## config.mk

```make
export PLATFORM = asap7
export DESIGN_NAME = pwm_deadband_flat
export DESIGN_NICKNAME = d
export VERILOG_FILES = /design/src/rtl/pwm_deadband_if.sv /design/src/rtl/pwm_deadband.sv /design/src/flat_wrapper.sv
export SDC_FILE = /design/constraint.sdc
export NUM_CORES = 1
export LEC_CHECK = 0
export ABC_CLOCK_PERIOD_IN_PS = 203
export CORE_ASPECT_RATIO = 1.25
export CORE_MARGIN = 1
export CORE_UTILIZATION = 58
export CORNER = BC
export CTS_CLUSTER_SIZE = 10
export DETAILED_ROUTE_END_ITERATION = 8
export DONT_BUFFER_PORTS = 1
export HOLD_SLACK_MARGIN = 5.0
export PLACE_DENSITY = 0.81
export SLEW_MARGIN = 5
export SYNTH_ARGS = -nofsm -noshare
export SYNTH_HDL_FRONTEND = slang
export SYNTH_SLANG_ARGS = --single-unit
```

## constraint.sdc

```tcl
# times in ps, capacitances in fF
create_clock -name clk -period 203 [get_ports clk]
set_input_delay 10.15 -clock clk [delete_from_list [all_inputs] [get_ports clk]]
set_output_delay 10.15 -clock clk [all_outputs]
set_load 5 [all_outputs]
```

## src/rtl/pwm_deadband_if.sv

```systemverilog
// Register bus for pwm_deadband: single-cycle writes, combinational read data.
interface pwm_deadband_if;
  logic        we_i;
  logic [31:0] addr_i;
  logic [31:0] data_i;
  logic [31:0] data_o;

  modport master (output we_i, output addr_i, output data_i, input data_o);
  modport slave  (input we_i, input addr_i, input data_i, output data_o);
endinterface

```

## src/rtl/pwm_deadband.sv

```systemverilog
// Four-channel complementary PWM driver with per-channel dead-time insertion.
// Define PWM_DEADBAND_POLARITY_EN to enable per-channel output inversion (CTRL[7:4]).
module pwm_deadband (
  input  logic          clk,
  input  logic          rst,
  pwm_deadband_if.slave bus,
  input  logic [3:0]    pwm_i,
  output logic [3:0]    hi_o,
  output logic [3:0]    lo_o
);

  // state  | meaning
  // OFF    | channel disabled, both drives off
  // LO_ON  | low side on
  // DEAD_R | dead time before high side turns on
  // HI_ON  | high side on
  // DEAD_F | dead time before low side turns on
  typedef enum logic [2:0] {S_OFF, S_LO_ON, S_DEAD_R, S_HI_ON, S_DEAD_F} state_t;

  logic [3:0] en_q;
  logic [3:0] pol_q;
  logic [3:0] pwm_q;
  logic [3:0] hi_q;
  logic [3:0] lo_q;
  logic [3:0] dead;
  logic [7:0] dt_q    [4];
  logic [7:0] cnt_q   [4];
  state_t     state_q [4];
  logic       unused_bits;

  assign unused_bits = ^{bus.addr_i[31:8], bus.data_i[31:8]};

  always_ff @(posedge clk or negedge rst) begin
    if (!rst) begin
      en_q  <= '0;
      pwm_q <= '0;
      for (int n = 0; n < 4; n++) dt_q[n] <= '0;
    end else begin
      pwm_q <= pwm_i;
      if (bus.we_i) begin
        case (bus.addr_i[7:0])
          8'h00:   en_q     <= bus.data_i[3:0];
          8'h04:   dt_q[0]  <= bus.data_i[7:0];
          8'h08:   dt_q[1]  <= bus.data_i[7:0];
          8'h0C:   dt_q[2]  <= bus.data_i[7:0];
          8'h10:   dt_q[3]  <= bus.data_i[7:0];
          default: ;
        endcase
      end
    end
  end

`ifdef PWM_DEADBAND_POLARITY_EN
  always_ff @(posedge clk or negedge rst) begin
    if (!rst) begin
      pol_q <= '0;
    end else if (bus.we_i && bus.addr_i[7:0] == 8'h00) begin
      pol_q <= bus.data_i[7:4];
    end
  end
`else
  assign pol_q = 4'h0;
`endif

  always_comb begin
    for (int n = 0; n < 4; n++) dead[n] = (state_q[n] == S_DEAD_R) || (state_q[n] == S_DEAD_F);
  end

  always_comb begin
    bus.data_o = '0;
    case (bus.addr_i[7:0])
      8'h00:   bus.data_o[7:0]   = {pol_q, en_q};
      8'h04:   bus.data_o[7:0]   = dt_q[0];
      8'h08:   bus.data_o[7:0]   = dt_q[1];
      8'h0C:   bus.data_o[7:0]   = dt_q[2];
      8'h10:   bus.data_o[7:0]   = dt_q[3];
      8'h14: begin
        bus.data_o[3:0]   = pwm_q;
        bus.data_o[19:16] = dead;
      end
      default: ;
    endcase
  end

  // The dead-time counter is only loaded on entry to a dead state, so DT writes
  // never disturb an interval already running.
  always_ff @(posedge clk or negedge rst) begin
    if (!rst) begin
      hi_q <= '0;
      lo_q <= '0;
      for (int n = 0; n < 4; n++) begin
        state_q[n] <= S_OFF;
        cnt_q[n]   <= '0;
      end
    end else begin
      for (int n = 0; n < 4; n++) begin
        if (!en_q[n]) begin
          state_q[n] <= S_OFF;
          hi_q[n]    <= 1'b0;
          lo_q[n]    <= 1'b0;
        end else begin
          case (state_q[n])
            S_OFF: begin
              hi_q[n] <= 1'b0;
              if (pwm_q[n]) begin
                state_q[n] <= S_DEAD_R;
                cnt_q[n]   <= dt_q[n];
                lo_q[n]    <= 1'b0;
              end else begin
                state_q[n] <= S_LO_ON;
                lo_q[n]    <= 1'b1;
              end
            end
            S_LO_ON: begin
              if (pwm_q[n]) begin
                lo_q[n] <= 1'b0;
                if (dt_q[n] != 8'd0) begin
                  state_q[n] <= S_DEAD_R;
                  cnt_q[n]   <= dt_q[n];
                end else begin
                  state_q[n] <= S_HI_ON;
                  hi_q[n]    <= 1'b1;
                end
              end
            end
            S_DEAD_R: begin
              if (!pwm_q[n]) begin
                state_q[n] <= S_LO_ON;
                lo_q[n]    <= 1'b1;
              end else if (cnt_q[n] <= 8'd1) begin
                state_q[n] <= S_HI_ON;
                hi_q[n]    <= 1'b1;
              end else begin
                cnt_q[n] <= cnt_q[n] - 8'd1;
              end
            end
            S_HI_ON: begin
              if (!pwm_q[n]) begin
                hi_q[n] <= 1'b0;
                if (dt_q[n] != 8'd0) begin
                  state_q[n] <= S_DEAD_F;
                  cnt_q[n]   <= dt_q[n];
                end else begin
                  state_q[n] <= S_LO_ON;
                  lo_q[n]    <= 1'b1;
                end
              end
            end
            S_DEAD_F: begin
              if (pwm_q[n]) begin
                state_q[n] <= S_HI_ON;
                hi_q[n]    <= 1'b1;
              end else if (cnt_q[n] <= 8'd1) begin
                state_q[n] <= S_LO_ON;
                lo_q[n]    <= 1'b1;
              end else begin
                cnt_q[n] <= cnt_q[n] - 8'd1;
              end
            end
            default: begin
              state_q[n] <= S_OFF;
              hi_q[n]    <= 1'b0;
              lo_q[n]    <= 1'b0;
            end
          endcase
        end
      end
    end
  end

  assign hi_o = hi_q ^ pol_q;
  assign lo_o = lo_q ^ pol_q;

endmodule

```

## src/flat_wrapper.sv

```systemverilog
// flat-port wrapper written by rule: the top's interface ports become plain ports
module pwm_deadband_flat 
  (clk, rst, pwm_i, hi_o, lo_o, bus_we_i, bus_addr_i, bus_data_i, bus_data_o);
  pwm_deadband_if bus_i ();
  input  logic clk;
  input  logic rst;
  input  logic [3:0] pwm_i;
  output logic [3:0] hi_o;
  output logic [3:0] lo_o;
  input wire logic [$bits(bus_i.we_i)-1:0] bus_we_i;
  input wire logic [$bits(bus_i.addr_i)-1:0] bus_addr_i;
  input wire logic [$bits(bus_i.data_i)-1:0] bus_data_i;
  output wire logic [$bits(bus_i.data_o)-1:0] bus_data_o;
  assign bus_i.we_i = bus_we_i;
  assign bus_i.addr_i = bus_addr_i;
  assign bus_i.data_i = bus_data_i;
  assign bus_data_o = bus_i.data_o;
  pwm_deadband u_core (.clk(clk), .rst(rst), .bus(bus_i), .pwm_i(pwm_i), .hi_o(hi_o), .lo_o(lo_o));
endmodule
```

* Yosys cells after proc, flatten, opt, wreduce, memory -nomap -nowiden
Cells that the tools add are included.
Widths: inputs -> output; s select.
** Cells by class
- Add/sub/neg operators :: 4
- $lt $le $gt $ge :: 4
- Eq/ne operators :: 89
- Muxes and demuxes :: 139
- Reduce and logical (&&, ||, !) cells :: 38
** Operator list (number)
- $mux 8 :: 28
- $pmux 8 s5 :: 4
- $ne 3x3->1 const B :: 40
- $mux 3 :: 32
- $pmux 3 s5 :: 4
- $mux 1 :: 56
- $reduce_and 6->1 :: 8
- $le 8x1->1 const B :: 4
- $ne 4x4->1 const B :: 8
- $reduce_bool 8->1 :: 4
- $sub 8x1->8 const B :: 4
- $reduce_and 7->1 :: 4
- $eq 3x2->1 const B :: 8
- $ne 2x1->1 const B :: 12
- $pmux 4 s6 :: 1
- $pmux 1 s5 :: 4
- $reduce_bool 5->1 :: 4
- $eq 8x4->1 const B :: 2
- $eq 8x5->1 const B :: 2
- $ne 2x2->1 const B :: 8
- $pmux 1 s4 :: 4
- $pmux 4 s4 :: 1
- $reduce_and 4->1 :: 4
- $eq 3x1->1 const B :: 4
- 8 further kinds :: 24
** Storage, ports and cells
- Flip-flop bits (word level) :: 92
- Input port bits :: 71
- Output and inout port bits :: 40

* Logic depth before layout (Yosys ltp)
Gate-level depths: netlist of run 1.
- Depth in word-level cells :: 5
- Depth in mapped cells :: 9
- Depth with buffers taken out :: 5

* Worst setup path after synthesis of run 1
OpenSTA, ideal clock, no wires.
- Path kind :: register -> register
- Start :: register u_core.state_q[4] (netlist name)
- End :: register u_core.cnt_q[10] (netlist name)
- Setup time :: 14.9 ps
- Arrival :: 201.5 ps
- Required time :: 188.1 ps
- Slack :: -13.4 ps
- Stages on the path, launching flop included :: 8
- Period minus slack after synthesis :: 216.4 ps
- Path through :: DFFASRHQNx1 -> BUFx2 -> XOR2x2 -> NOR3x1 -> OR5x1 -> BUFx2 -> NOR2x1 -> AO22x1
** Between the ends
- Cells in the longest elaborated chain, start to end :: 3
** Ends and longest elaborated chain
- start, declared :: RTL line pwm_deadband.sv:28 : state_t state_q [4];
- start signal, assigned by index :: RTL line pwm_deadband.sv:92 : state_q[n] <= S_OFF;
- start signal, assigned by index :: RTL line pwm_deadband.sv:98 : state_q[n] <= S_OFF;
- start signal, assigned by index :: RTL line pwm_deadband.sv:106 : state_q[n] <= S_DEAD_R;
- $eq 3x1->1 (tied with other cells) :: RTL line pwm_deadband.sv:102 : case (state_q[n])
- $reduce_bool 5->1 (no source line) (tied with other cells)
- $reduce_and 7->1 (no source line)
- end signal, assigned by index :: RTL line pwm_deadband.sv:107 : cnt_q[n] <= dt_q[n];
- end signal, assigned by index :: RTL line pwm_deadband.sv:119 : cnt_q[n] <= dt_q[n];
- end signal, assigned by index :: RTL line pwm_deadband.sv:134 : cnt_q[n] <= cnt_q[n] - 8'd1;
- end, declared :: RTL line pwm_deadband.sv:27 : logic [7:0] cnt_q [4];
Several ways; a longest one is shown, not always the timed one.
A chain may end at the register's enable or synchronous reset.

* Final worst setup path of run 1
- Start :: register u_core.state_q[4] (netlist name)
- End :: register u_core.cnt_q[9] (netlist name)
Same word-level chain as after synthesis.

==> results.txt, run 1 <==
----------------------------------------------------
[Timing]
  Maximum frequency from static timing analysis ... 4.836 GHz
  TNS Setup ... -13.70 ps
  Worst slew margin ... 0.3994
  Portion of the clock cycle consumed by the worst path in the final layout ... 1.019
  Final setup violation count ... 9
  Worst Setup Slack, final ... -3.803 ps
  Max Clock Skew ... 4.097 ps
  Count of final hold-check violations ... 0
  Post-layout minimum cycle time ... 206.8 ps
  Worst Tran Pin Value ... 192.2 ps
  Setup repair after global routing missed its margin ... yes
  Final count of pins violating max slew ... 0

[Power]
  Pwr dens ... 32280 nW/um^2
  Sw Ratio ... 0.4173
  Share of total power in sequential cells ... 0.264
  Switching power ... 1598 uW
  Logic pwr share ... 0.619
  Leakage power figure ... 0.07110 uW
  Pint ... 2231 uW
  VDD IR-drop max ... 8779 uV
  Clock network power share ... 0.117

[Critical path]
  Crit Path Max Fanout ... 5
  Type of element capturing the critical path ... flop
  Arrival @ worst endpoint ... 243 ps
  Type of the worst setup path ... flop to flop
  Data required time of the worst path ... 239 ps
  Startpoint class of the critical path ... flop

[Layout]
  Post-layout nets ... 1072
  Antenna diode count ... 0
  Layout fillers ... 710
  Top library cells by usage in the layout, fill and taps aside ... BUFx3_ASAP7_75t_R, DFFASRHQNx1_ASAP7_75t_R, TIEHIx1_ASAP7_75t_R
  Most common cell after layout, fill and taps aside ... BUFx3_ASAP7_75t_R
  Area growth, synth to finish ... 25.81%
  Finished Cell Area ... 118.6 sq um
  Share of final-layout standard cells stronger than drive strength 1 ... 0.3738
  Final core occ ... 0.7451

[Place]
  Final Wtd Congestion ... 0.5562
  Placement-stage cell area ... 106.5 sq um
  HPWL after detailed placement ... 1.515 mm
  Count of input and output buffers ... 0

[Drt]
  Number of violations reported at the end of detailed-routing iteration 0 ... 253
  Residual DRC count ... 0
  Final wirelength ... 2.265 mm
  Vias after detailed routing ... 8110
  Detailed-routing wirelength on M2 ... 679 um
  M4 WL ... 279 um
  Pre-antenna DRT Iters ... 4
  M3 Wirelength ... 1.235 mm
  Routed wire length per instance ... 2.041 um
  Remaining antenna violation count ... 0
  Vias per cell ... 7.306

[Synth]
  Post-synthesis cell count ... 723
  Avg Synthesized Cell Area ... 0.1304 sq um
  Sequential element share of the synthesized area ... 0.3699
  Synth cell types ... 41
  Top flip-flop cell by instance count after synthesis ... DFFASRHQNx1_ASAP7_75t_R
  Post-synthesis register bit count ... 92
  Post-synth design cell area ... 94.29 sq um
  Share of synthesized flip-flops with an asynchronous set or reset ... 1.000
  Total of warnings raised by yosys ... 1

[Outcome]
  Violations in the final reports ... negative setup slack
  Run status ... finished with violations

[Die]
  Top-level I/O count ... 111
  Initial cell density of the core ... 0.5922
  Core Area ... 159.2 sq um
  Die extent in y ... 16.26 um
  DIE AREA ... 217.9 sq um
  Number of placement rows ... 52
  Floorplan die width ... 13.40 um

[CTS]
  Number of levels in the clock H-tree ... 3
  Clk Latency, worst-skew pair ... 51 ps
  TritonCTS clock tree ... done
  Number of buffers inserted during clock tree synthesis ... 9
  Number of clock sinks ... 92
  Buffers from clock root to sink, at most ... 2
  Clock slew at reported path FFs ... 21 ps
  Clock root buffer master ... BUFx4_ASAP7_75t_R

[GRT]
  GRT Resource Usage Total ... 0.1235
  First-pass GRT wire length ... 3.493 mm
  Maximum number of pins on one net before global-route repair ... 93
  Leftover overflow at the end of global routing ... 0
  Via count of the first global-routing pass ... 7356

[Min path]
  Type of the most critical hold path ... primary input to flop

[Run]
  Number of max-capacitance violations reported ... 0

----------------------------------------------------
==> worst paths after layout <==
kind                                                  to  depth (start not counted)                     startpoint  slack (ps)
setup / recovery             u_core.cnt_q[9]$_DFFE_PN0P_                          7  u_core.state_q[4]$_DFFE_PN0P_          -4
min in group asynchronous  u_core.state_q[4]$_DFFE_PN0P_                          5                            rst          11
max in group asynchronous    u_core.cnt_q[1]$_DFFE_PN0P_                          5                            rst         129
hold reg to reg               u_core.lo_q[3]$_DFFE_PN0P_                          1     u_core.lo_q[3]$_DFFE_PN0P_          38
hold / removal               u_core.dt_q[15]$_DFFE_PN0P_                          4                  bus_addr_i[1]           8
setup reg to reg             u_core.cnt_q[9]$_DFFE_PN0P_                          7  u_core.state_q[4]$_DFFE_PN0P_          -4
==> cell families after synthesis <==
logic type,Yosys count,synth area share
other,2,0.0009278
AO/OA/AOI/OAI,206,0.2537
flip-flops,92,0.3699
AND/OR/NAND/NOR,269,0.2684
XOR/XNOR,9,0.01531
buffers and inverters,145,0.09170
==> layer usage <==
metal  up-vias  global-route usage  part of all wire
M1        2997                   -                 -
M2        4346              0.2557              0.30
M6           0                   0                 0
M4          72             0.03043              0.12
M5           0             0.03861             0.031
M3         695              0.2740              0.55
M7           -                   0                 0
==> flip-flops by register name, summed over array words and instances, names as in the netlist <==
| signal | cells |
|---|---|
| u_core.cnt_q | 32 |
| u_core.dt_q | 32 |
| u_core.en_q | 4 |
| u_core.hi_q | 4 |
| u_core.lo_q | 4 |
| u_core.pwm_q | 4 |
| u_core.state_q | 12 |
==> power by group through the flow <==
stage               combinational (uW)  sequential, uW  clock (uW)
floorplan                         1760            1040           0
global placement                  2090            1030           0
detailed placement                2120            1030           0
CTS                               2210            1010         445
global route                      2440            1020         468
finish                            2370            1010         449
==> layout make-up <==
| cell class | count | area, sq um | area share |
|---|---|---|---|
| Inverter | 79 | 3.499 | 0.02950 |
| Sequential cell | 92 | 34.88 | 0.2940 |
| Tap cell | 104 | 3.033 | 0.02557 |
| Clock inverter | 4 | 0.3499 | 0.002950 |
| Tie cell | 112 | 4.899 | 0.04130 |
| Timing Repair Buffer | 223 | 19.07 | 0.1608 |
| Multi-Input combinational cell | 484 | 51.39 | 0.4333 |
| Clock buffer | 12 | 1.502 | 0.01266 |
==> synth_stat cells (2+ instances only) <==
master	instances	area [sq um]
DFFASRHQNx1_ASAP7_75t_R	92	34.88
INVx1_ASAP7_75t_R	78	3.412
BUFx2_ASAP7_75t_R	61	4.447
NAND2x1_ASAP7_75t_R	58	5.074
OA21x2_ASAP7_75t_R	54	5.511
OR3x1_ASAP7_75t_R	42	3.674
AND3x1_ASAP7_75t_R	40	3.499
AO21x1_ASAP7_75t_R	40	3.499
AND4x1_ASAP7_75t_R	31	3.164
NOR2x1_ASAP7_75t_R	26	2.274
AND2x2_ASAP7_75t_R	25	2.187
AO22x1_ASAP7_75t_R	19	2.493
OR4x1_ASAP7_75t_R	18	1.837
AOI21x1_ASAP7_75t_R	15	1.750
AOI22x1_ASAP7_75t_R	15	2.187
OA211x2_ASAP7_75t_R	12	1.400
AO32x1_ASAP7_75t_R	11	1.283
OAI21x1_ASAP7_75t_R	11	1.283
OA22x2_ASAP7_75t_R	10	1.458
OR2x2_ASAP7_75t_R	7	0.6124
OR5x1_ASAP7_75t_R	7	0.8165
XOR2x2_ASAP7_75t_R	7	1.123
AOI211x1_ASAP7_75t_R	6	1.050
NOR3x1_ASAP7_75t_R	6	0.9623
OAI22x1_ASAP7_75t_R	6	0.8748
AO221x1_ASAP7_75t_R	5	0.7290
OR4x2_ASAP7_75t_R	3	0.3499
BUFx3_ASAP7_75t_R	2	0.1750
BUFx6f_ASAP7_75t_R	2	0.2916
NAND3x1_ASAP7_75t_R	2	0.3208
XNOR2x2_ASAP7_75t_R	2	0.3208
==> worst max-delay path: stages (launching register included) <==
cell	delay (ps)
DFFASRHQNx1_ASAP7_75t_R	49
BUFx6f_ASAP7_75t_R	18
XOR2x2_ASAP7_75t_R	27
NOR3x1_ASAP7_75t_R	8
OR5x1_ASAP7_75t_R	38
BUFx6f_ASAP7_75t_R	18
OR3x1_ASAP7_75t_R	23
AOI22x1_ASAP7_75t_R	12
==> repair_timing <==
action | in CTS | in global routing
setup buffers | 7 | 21
setup endpoints to repair | 26 | 32
cloned | 0 | 3
endpoints found under the hold margin | 132 | 8
hold buffers | 89 | 1
pin swaps | 0 | 21
==> stage by stage <==
stage | total power (uW) | hold slack, ps | instances | setup WS (ps)
6_report | 3829 | 7.745 | 1110 | -3.803
3_5_place_dp | 3155 | 0.2232 | 973 | -3.673
3_3_place_gp | 3115 | 0.2250 | 973 | -0.7234
2_1_floorplan | 2801 | -6.754 | 833 | 0.6597
4_1_cts | 3659 | 5.472 | 1085 | -5.296
5_1_grt | 3931 | 7.010 | 1110 | -9.732
Power figures use the tool's default switching activity.
==> run 2, diff against run 1 <==
- ABC_CLOCK_PERIOD_IN_PS: 203 -> 210
- PLACE_DENSITY: 0.81 -> 0.78
- clock period: 203 -> 210 ps (I/O delays scaled with it)
==> run 2 against run 1 <==
  * The run still ends with negative setup slack unresolved
  * Design area fell by 2.0%
  * Via count fell by 2.7%
  * Critical path depth did not move
  * Total power fell by 6.2%
  * Clock-buffer cell count fell by 2
  * Wire length fell by 4.6%
  * Worst setup slack got worse by 0.18 ps
  * Register-to-register slack barely moved
  * Sequential power barely moved
==> results.txt, run 2 (same netlist as run 1, synthesis figures left out) <==
----------------------------------------------------
[Layout]
  Non-Filler Instances ... 1088 (was 1110)
  Layout fillers ... 764 (was 710)
  Post-layout nets ... 1051 (was 1072)
  Most common cell after layout, fill and taps aside ... BUFx3_ASAP7_75t_R (unchanged)
  Top library cells by usage in the layout, fill and taps aside ... BUFx3_ASAP7_75t_R, DFFASRHQNx1_ASAP7_75t_R, TIEHIx1_ASAP7_75t_R (unchanged)
  Largest registers ranked by flip-flop count ... u_core.cnt_q (32), u_core.dt_q (32), u_core.state_q (12) (unchanged)
  Area growth, synth to finish ... 23.33% (was 25.81%)
  Antenna diode count ... 0 (unchanged)
  Share of final-layout standard cells stronger than drive strength 1 ... 0.3547 (was 0.3738)

[Critical path]
  Kind of cell with the highest combined delay on the critical path ... simple AND/OR/NAND/NOR gates (unchanged)
  FF-to-FF End ... u_core.cnt_q[5]$_DFFE_PN0P_ (was u_core.cnt_q[9]$_DFFE_PN0P_)
  Crit Path Max Fanout ... 7 (was 5)
  Startpoint class of the critical path ... flop (unchanged)
  Type of the worst setup path ... flop to flop (unchanged)
  Cells traversed along the worst timing path ... BUFx3 > XNOR2x2 > AND3x1 > OR4x1 > BUFx3 > OR3x1 > AOI22x1 (was BUFx6f > XOR2x2 > NOR3x1 > OR5x1 > BUFx6f > OR3x1 > AOI22x1)
  Critical Path Slowest Stage Cell ... DFFASRHQNx1_ASAP7_75t_R (unchanged)
  Launch point of the worst reg-to-reg path ... u_core.state_q[1]$_DFFE_PN0P_ (was u_core.state_q[4]$_DFFE_PN0P_)
  Arrival @ worst endpoint ... 250 ps (was 243 ps)
  Type of element capturing the critical path ... flop (unchanged)
  Library cell appearing most often on the critical path ... BUFx3_ASAP7_75t_R (was BUFx6f_ASAP7_75t_R)
  Peak per-stage delay on the critical path ... 49 ps (about the same)
  Logic depth of the worst register-to-register path ... 7 (unchanged)
  Data required time of the worst path ... 246 ps (was 239 ps)
  Setup slack on the worst flop-to-flop path ... -4 ps (about the same)
  Sum of buffers and inverters on the critical path ... 2 (unchanged)

[Drt]
  Remaining antenna violation count ... 0 (unchanged)
  Residual DRC count ... 0 (unchanged)
  Final wirelength ... 2.161 mm (was 2.265 mm)
  Pre-antenna DRT Iters ... 4 (unchanged)
  Detailed-routing wirelength on M2 ... 670 um (was 679 um)
  Vias per cell ... 7.252 (was 7.306)
  M3 Wirelength ... 1.190 mm (was 1.235 mm)
  M4 WL ... 255 um (was 279 um)
  Vias after detailed routing ... 7890 (was 8110)
  Routed wire length per instance ... 1.986 um (was 2.041 um)
  Number of violations reported at the end of detailed-routing iteration 0 ... 180 (was 253)

[CTS]
  Clock slew at reported path FFs ... 22 ps (was 21 ps)
  TritonCTS clock tree ... done (unchanged)
  Clk Latency, worst-skew pair ... 50 ps (was 51 ps)
  Buffers from clock root to sink, at most ... 2 (unchanged)
  Number of clock sinks ... 92 (unchanged)
  Clock root buffer master ... BUFx4_ASAP7_75t_R (unchanged)
  Number of buffers inserted during clock tree synthesis ... 9 (unchanged)
  Number of levels in the clock H-tree ... 3 (unchanged)

[Place]
  Final Wtd Congestion ... 0.5546 (was 0.5562)
  Cell count after placement ... 967 (was 973)
  Count of input and output buffers ... 0 (unchanged)
  HPWL after detailed placement ... 1.544 mm (was 1.515 mm)

[Timing]
  Max Clock Skew ... 3.819 ps (was 4.097 ps)
  Count of final hold-check violations ... 0 (unchanged)
  Worst Setup Slack, final ... -3.980 ps (was -3.803 ps)
  Setup repair after global routing missed its margin ... yes (unchanged)
  Worst slew margin ... 0.4611 (was 0.3994)
  Portion of the clock cycle consumed by the worst path in the final layout ... 1.019 (about the same)
  Final setup violation count ... 3 (was 9)
  Maximum frequency from static timing analysis ... 4.673 GHz (was 4.836 GHz)
  Post-layout minimum cycle time ... 214.0 ps (was 206.8 ps)
  Worst Tran Pin Value ... 172.4 ps (was 192.2 ps)
  Final count of pins violating max slew ... 0 (unchanged)

[Die]
  Core Area ... 159.2 sq um (unchanged)
  Top-level I/O count ... 111 (unchanged)
  DIE AREA ... 217.9 sq um (unchanged)
  Die extent in y ... 16.26 um (unchanged)
  Number of placement rows ... 52 (unchanged)
  Floorplan die width ... 13.40 um (unchanged)
  Initial cell density of the core ... 0.5922 (unchanged)

[GRT]
  Leftover overflow at the end of global routing ... 0 (unchanged)
  Maximum number of pins on one net before global-route repair ... 93 (unchanged)
  First-pass GRT wire length ... 3.499 mm (was 3.493 mm)
  Via count of the first global-routing pass ... 7414 (was 7356)
  GRT Resource Usage Total ... 0.1235 (about the same)

[Power]
  Pwr dens ... 30880 nW/um^2 (was 32280 nW/um^2)
  Leakage power figure ... 0.06901 uW (was 0.07110 uW)
  VDD IR-drop max ... 6976 uV (was 8779 uV)
  Post-route total power ... 3591 uW (was 3829 uW)

[Run]
  Number of max-capacitance violations reported ... 0 (unchanged)

[Outcome]
  Run status ... finished with violations (unchanged)
  Violations in the final reports ... negative setup slack (unchanged)

[Min path]
  Type of the most critical hold path ... primary input to async pin (was primary input to flop)

----------------------------------------------------
==> run 2: cell types whose count changed in the layout (fill, tap and decap cells not counted), moves of 2 or more <==
cell	before	now
BUFx2_ASAP7_75t_R	90	86
BUFx3_ASAP7_75t_R	119	101
BUFx4f_ASAP7_75t_R	0	2
BUFx8_ASAP7_75t_R	4	2
INVx1_ASAP7_75t_R	76	78
INVx2_ASAP7_75t_R	3	1
INVx4_ASAP7_75t_R	0	2
NOR2x1_ASAP7_75t_R	23	25
NOR2x2_ASAP7_75t_R	4	2
==> run 2: worst reg2reg max path: stages (launching register included) <==
cell and delay (ps):
DFFASRHQNx1_ASAP7_75t_R 49, BUFx3_ASAP7_75t_R 19, XNOR2x2_ASAP7_75t_R 26, AND3x1_ASAP7_75t_R 13, OR4x1_ASAP7_75t_R 35, BUFx3_ASAP7_75t_R 24
OR3x1_ASAP7_75t_R 23, AOI22x1_ASAP7_75t_R 11
==> run 2: cell type report <==
type	instances	area [sq um]	share of cell area
clock buffers	10	1.152	0.009905
tie cells	112	4.899	0.04213
repair buffers	202	17.29	0.1487
inverters	79	3.470	0.02984
well taps	104	3.033	0.02608
multi-input cells	484	51.15	0.4398
flip-flops and latches	92	34.88	0.2999
clock inverters	5	0.4228	0.003636
==> run 2: worst max path at each step <==
stage | end | from | slack (ps) | cells past startpoint
after detailed placement | u_core.cnt_q[14]$_DFFE_PN0P_ | u_core.state_q[4]$_DFFE_PN0P_ | -12 | 5
after global routing | u_core.cnt_q[1]$_DFFE_PN0P_ | u_core.state_q[1]$_DFFE_PN0P_ | -7 | 7
after floorplan | u_core.cnt_q[4]$_DFFE_PN0P_ | u_core.state_q[1]$_DFFE_PN0P_ | 0.3 | 7
after CTS | u_core.cnt_q[5]$_DFFE_PN0P_ | u_core.state_q[1]$_DFFE_PN0P_ | -2 | 7
final | u_core.cnt_q[5]$_DFFE_PN0P_ | u_core.state_q[1]$_DFFE_PN0P_ | -4 | 7
after global placement | u_core.cnt_q[10]$_DFFE_PN0P_ | u_core.state_q[4]$_DFFE_PN0P_ | -6 | 5
==> run 2: repair_timing <==
action / CTS / global route
hold buffers: 87 / 1
setup buffers: 12 / 6
setup endpoints to repair: 15 / 20
pin swaps: 1 / 10
endpoints found under the hold margin: 132 / 4
==> run 2: metrics by stage <==
step / util / cell area, sq um / setup TNS, ps / hold WS (ps) / worst slack, ps
final: 0.7304 / 116.3 / -9.931 / 7.600 / -3.980
after global routing: 0.7304 / 116.3 / -27.64 / 9.146 / -7.091
after CTS: 0.7234 / 115.2 / -2.827 / 8.287 / -1.550
after detailed placement: 0.6636 / 105.6 / -68.75 / -1.079 / -11.57
after global placement: 0.6636 / 105.6 / -31.05 / 0.5732 / -6.120
after floorplan: - / 99.16 / 0 / -6.404 / 0.3242
==> run 2: power breakdown <==
| part | leakage, uW | internal [uW] | switching (uW) |
|---|---|---|---|
| sequential | 0.0113 | 848 | 132 |
| clock | 0.00122 | 150 | 241 |
| combinational | 0.0565 | 1080 | 1140 |
| total | 0.0690 | 2080 | 1510 |
==> run 2: layer usage <==
| metal | global-route usage | vias up |
|---|---|---|
| M1 | - | 2955 |
| M2 | 0.2523 | 4334 |
| M3 | 0.2825 | 542 |
| M4 | 0.03373 | 57 |
| M5 | 0.02758 | 2 |
| M6 | 0 | 0 |
| M7 | 0 | - |
==> run 3, diff against run 2 <==
- CTS_BUF_LIST: default -> BUFx4_ASAP7_75t_R
- PLACE_DENSITY: 0.78 -> 0.75
==> run 3 against run 2 <==
  * The run now ends clean
  * Design area down 0.93%
  * Worst hold slack worse by 0.31 ps
  * Final cell count fell by 0.46%
  * Sequential share of layout area rose by 0.28 points
  * Critical path depth stayed put
  * Clock skew decreased by 0.52 ps
  * Global-route usage down 0.17 points
  * Flip-flop and latch count unchanged
  * Worst setup slack gained 6.8 ps
  * Sequential power grew 0.4%
  * Combinational power decreased by 2%
==> results.txt, run 3 (same netlist as run 1, synthesis figures left out) <==
----------------------------------------------------
[Outcome]
  Run status ... finished clean (was finished with violations)

[GRT]
  GRT Resource Usage Total ... 0.1218 (was 0.1235)
  Leftover overflow at the end of global routing ... 0 (unchanged)
  M4 usage ... 0.03025 (was 0.03373)
  Maximum number of pins on one net before global-route repair ... 93 (unchanged)
  GR peak layer ... M3 (unchanged)
  Via count of the first global-routing pass ... 7242 (was 7414)
  M3 track utilization from global routing ... 0.2833 (was 0.2825)
  Routing usage on M2 ... 0.2500 (was 0.2523)
  First-pass GRT wire length ... 3.441 mm (was 3.499 mm)

[Drt]
  Vias after detailed routing ... 7843 (was 7890)
  Residual DRC count ... 0 (unchanged)
  Vias per cell ... 7.242 (was 7.252)
  Pre-antenna DRT Iters ... 4 (unchanged)
  Routed wire length per instance ... 2.000 um (was 1.986 um)
  Number of violations reported at the end of detailed-routing iteration 0 ... 184 (was 180)
  Final wirelength ... 2.166 mm (was 2.161 mm)
  Remaining antenna violation count ... 0 (unchanged)

[Critical path]
  Logic depth of the worst register-to-register path ... 7 (unchanged)
  Cells traversed along the worst timing path ... BUFx6f > BUFx3 > AND4x1 > OR4x1 > BUFx3 > OR3x1 > AOI22x1 (was BUFx3 > XNOR2x2 > AND3x1 > OR4x1 > BUFx3 > OR3x1 > AOI22x1)
  Crit Path Max Fanout ... 8 (was 7)
  Data required time of the worst path ... 245 ps (was 246 ps)
  Launch point of the worst reg-to-reg path ... u_core.state_q[2]$_DFFE_PN0P_ (was u_core.state_q[1]$_DFFE_PN0P_)
  Peak per-stage delay on the critical path ... 52 ps (was 49 ps)
  Timing startpoint of the critical path ... u_core.state_q[2]$_DFFE_PN0P_ (was u_core.state_q[1]$_DFFE_PN0P_)
  Critical Path Slowest Stage Cell ... DFFASRHQNx1_ASAP7_75t_R (unchanged)
  Critical Path Sink ... u_core.cnt_q[5]$_DFFE_PN0P_ (unchanged)
  Arrival @ worst endpoint ... 242 ps (was 250 ps)
  Setup slack on the worst flop-to-flop path ... 3 ps (was -4 ps)
  Type of element capturing the critical path ... flop (unchanged)
  Type of the worst setup path ... flop to flop (unchanged)
  Library cell appearing most often on the critical path ... BUFx3_ASAP7_75t_R (unchanged)
  Startpoint class of the critical path ... flop (unchanged)
  FF-to-FF End ... u_core.cnt_q[5]$_DFFE_PN0P_ (unchanged)

[Run]
  Number of max-capacitance violations reported ... 0 (unchanged)

[Die]
  Initial cell density of the core ... 0.5922 (unchanged)
  Top-level I/O count ... 111 (unchanged)
  Floorplan die width ... 13.40 um (unchanged)
  DIE AREA ... 217.9 sq um (unchanged)
  Die extent in y ... 16.26 um (unchanged)
  Core Area ... 159.2 sq um (unchanged)
  Number of placement rows ... 52 (unchanged)

[Power]
  VDD IR-drop max ... 9513 uV (was 6976 uV)
  Pwr dens ... 30410 nW/um^2 (was 30880 nW/um^2)
  Leakage power figure ... 0.06771 uW (was 0.06901 uW)
  Post-route total power ... 3503 uW (was 3591 uW)

[Timing]
  Maximum frequency from static timing analysis ... 4.827 GHz (was 4.673 GHz)
  Setup repair after global routing missed its margin ... yes (unchanged)
  Worst slew margin ... 0.002977 (was 0.4611)
  Count of final hold-check violations ... 0 (unchanged)
  Final setup violation count ... 0 (was 3)
  Post-layout minimum cycle time ... 207.2 ps (was 214.0 ps)
  Final count of pins violating max slew ... 0 (unchanged)
  Max Clock Skew ... 3.296 ps (was 3.819 ps)
  Worst Tran Pin Value ... 319.0 ps (was 172.4 ps)
  Portion of the clock cycle consumed by the worst path in the final layout ... 0.9865 (was 1.019)

[Layout]
  Final core occ ... 0.7236 (was 0.7304)
  Largest registers ranked by flip-flop count ... u_core.cnt_q (32), u_core.dt_q (32), u_core.state_q (12) (unchanged)
  Most common cell after layout, fill and taps aside ... BUFx3_ASAP7_75t_R (unchanged)
  Antenna diode count ... 0 (unchanged)
  Finished Cell Area ... 115.2 sq um (was 116.3 sq um)
  Top library cells by usage in the layout, fill and taps aside ... BUFx3_ASAP7_75t_R, DFFASRHQNx1_ASAP7_75t_R, TIEHIx1_ASAP7_75t_R (unchanged)
  Area growth, synth to finish ... 22.19% (was 23.33%)
  Share of final-layout standard cells stronger than drive strength 1 ... 0.3504 (was 0.3547)
  Post-layout nets ... 1046 (was 1051)

[Min path]
  Type of the most critical hold path ... primary input to flop (was primary input to async pin)

[CTS]
  Number of clock sinks ... 92 (unchanged)
  Number of levels in the clock H-tree ... 3 (unchanged)
  Number of buffers inserted during clock tree synthesis ... 9 (unchanged)
  Clock root buffer master ... BUFx4_ASAP7_75t_R (unchanged)
  Buffers from clock root to sink, at most ... 2 (unchanged)
  TritonCTS clock tree ... done (unchanged)
  Clk Latency, worst-skew pair ... 50 ps (about the same)
  Clock slew at reported path FFs ... 20 ps (was 22 ps)

[Place]
  Count of input and output buffers ... 0 (unchanged)
  Final Wtd Congestion ... 0.5551 (was 0.5546)
  Placement-stage cell area ... 105.8 sq um (was 105.6 sq um)
  HPWL after detailed placement ... 1.552 mm (was 1.544 mm)

----------------------------------------------------
## run 3: cell types whose count changed in the layout (fill, tap and decap cells not counted), moves of 2 or more
cell                before  now
AND2x2_ASAP7_75t_R      20   22
INVx2_ASAP7_75t_R        1    4
INVx4_ASAP7_75t_R        2    0
BUFx6f_ASAP7_75t_R      11    7
AND2x4_ASAP7_75t_R       6    4
BUFx3_ASAP7_75t_R      101   99
## run 3: repair_timing
action	4_1_cts	5_1_grt
setup buffers	6	5
hold buffers	87	2
setup endpoints to repair	12	22
pin swaps	0	2
endpoints found under the hold margin	132	9
## run 3: layout make-up
class,instances,area [sq um]
fill,790,44.00
inverter,79,3.470
multi-input combinational,484,51.02
clock buffer,9,0.9185
clock inverter,6,0.3937
timing repair buffer,197,16.61
sequential,92,34.88
tap,104,3.033
tie,112,4.899
## run 3: metrics by stage
step | TNS (ps) | hold WS (ps) | instances | worst slack (ps)
after floorplan | 0 | -6.404 | 833 | 0.3242
after global placement | 0 | 0.5691 | 968 | 1.657
after detailed placement | 0 | -0.5139 | 968 | 0.5871
after CTS | 0 | 5.340 | 1076 | 0.09948
after global routing | -1.578 | 5.280 | 1083 | -0.6980
final | 0 | 7.287 | 1083 | 2.844
## run 3: per-layer routing
layer,share of wire,routed length [um]
M2,0.31,664
M3,0.56,1212
M4,0.11,247
M5,0.019,42
M6,0,0
M7,0,0
## run 3: worst min path at each step
stage	slack, ps	depth (start not counted)	from	to
2_1_floorplan	-6	0	rst	u_core.cnt_q[0]$_DFFE_PN0P_
3_3_place_gp	0.6	0	pwm_i[0]	u_core.pwm_q[0]$_DFF_PN0_
3_5_place_dp	-0.5	0	rst	u_core.pwm_q[2]$_DFF_PN0_
4_1_cts	5	4	bus_data_i[1]	u_core.dt_q[9]$_DFFE_PN0P_
5_1_grt	5	5	rst	u_core.pwm_q[2]$_DFF_PN0_
6_report	7	4	bus_data_i[3]	u_core.dt_q[3]$_DFFE_PN0P_
## run 3: critical path: cells and delay by family, from the launching register on
kind	cells	cell delay, ps
flops	1	52
buf+inv	3	57
compound gates	1	11
simple gates	3	70
## run 3: report_power, final
group	switching, uW	internal, uW
clock network	227	115
logic	1130	1050
registers	133	850
total	1490	2020
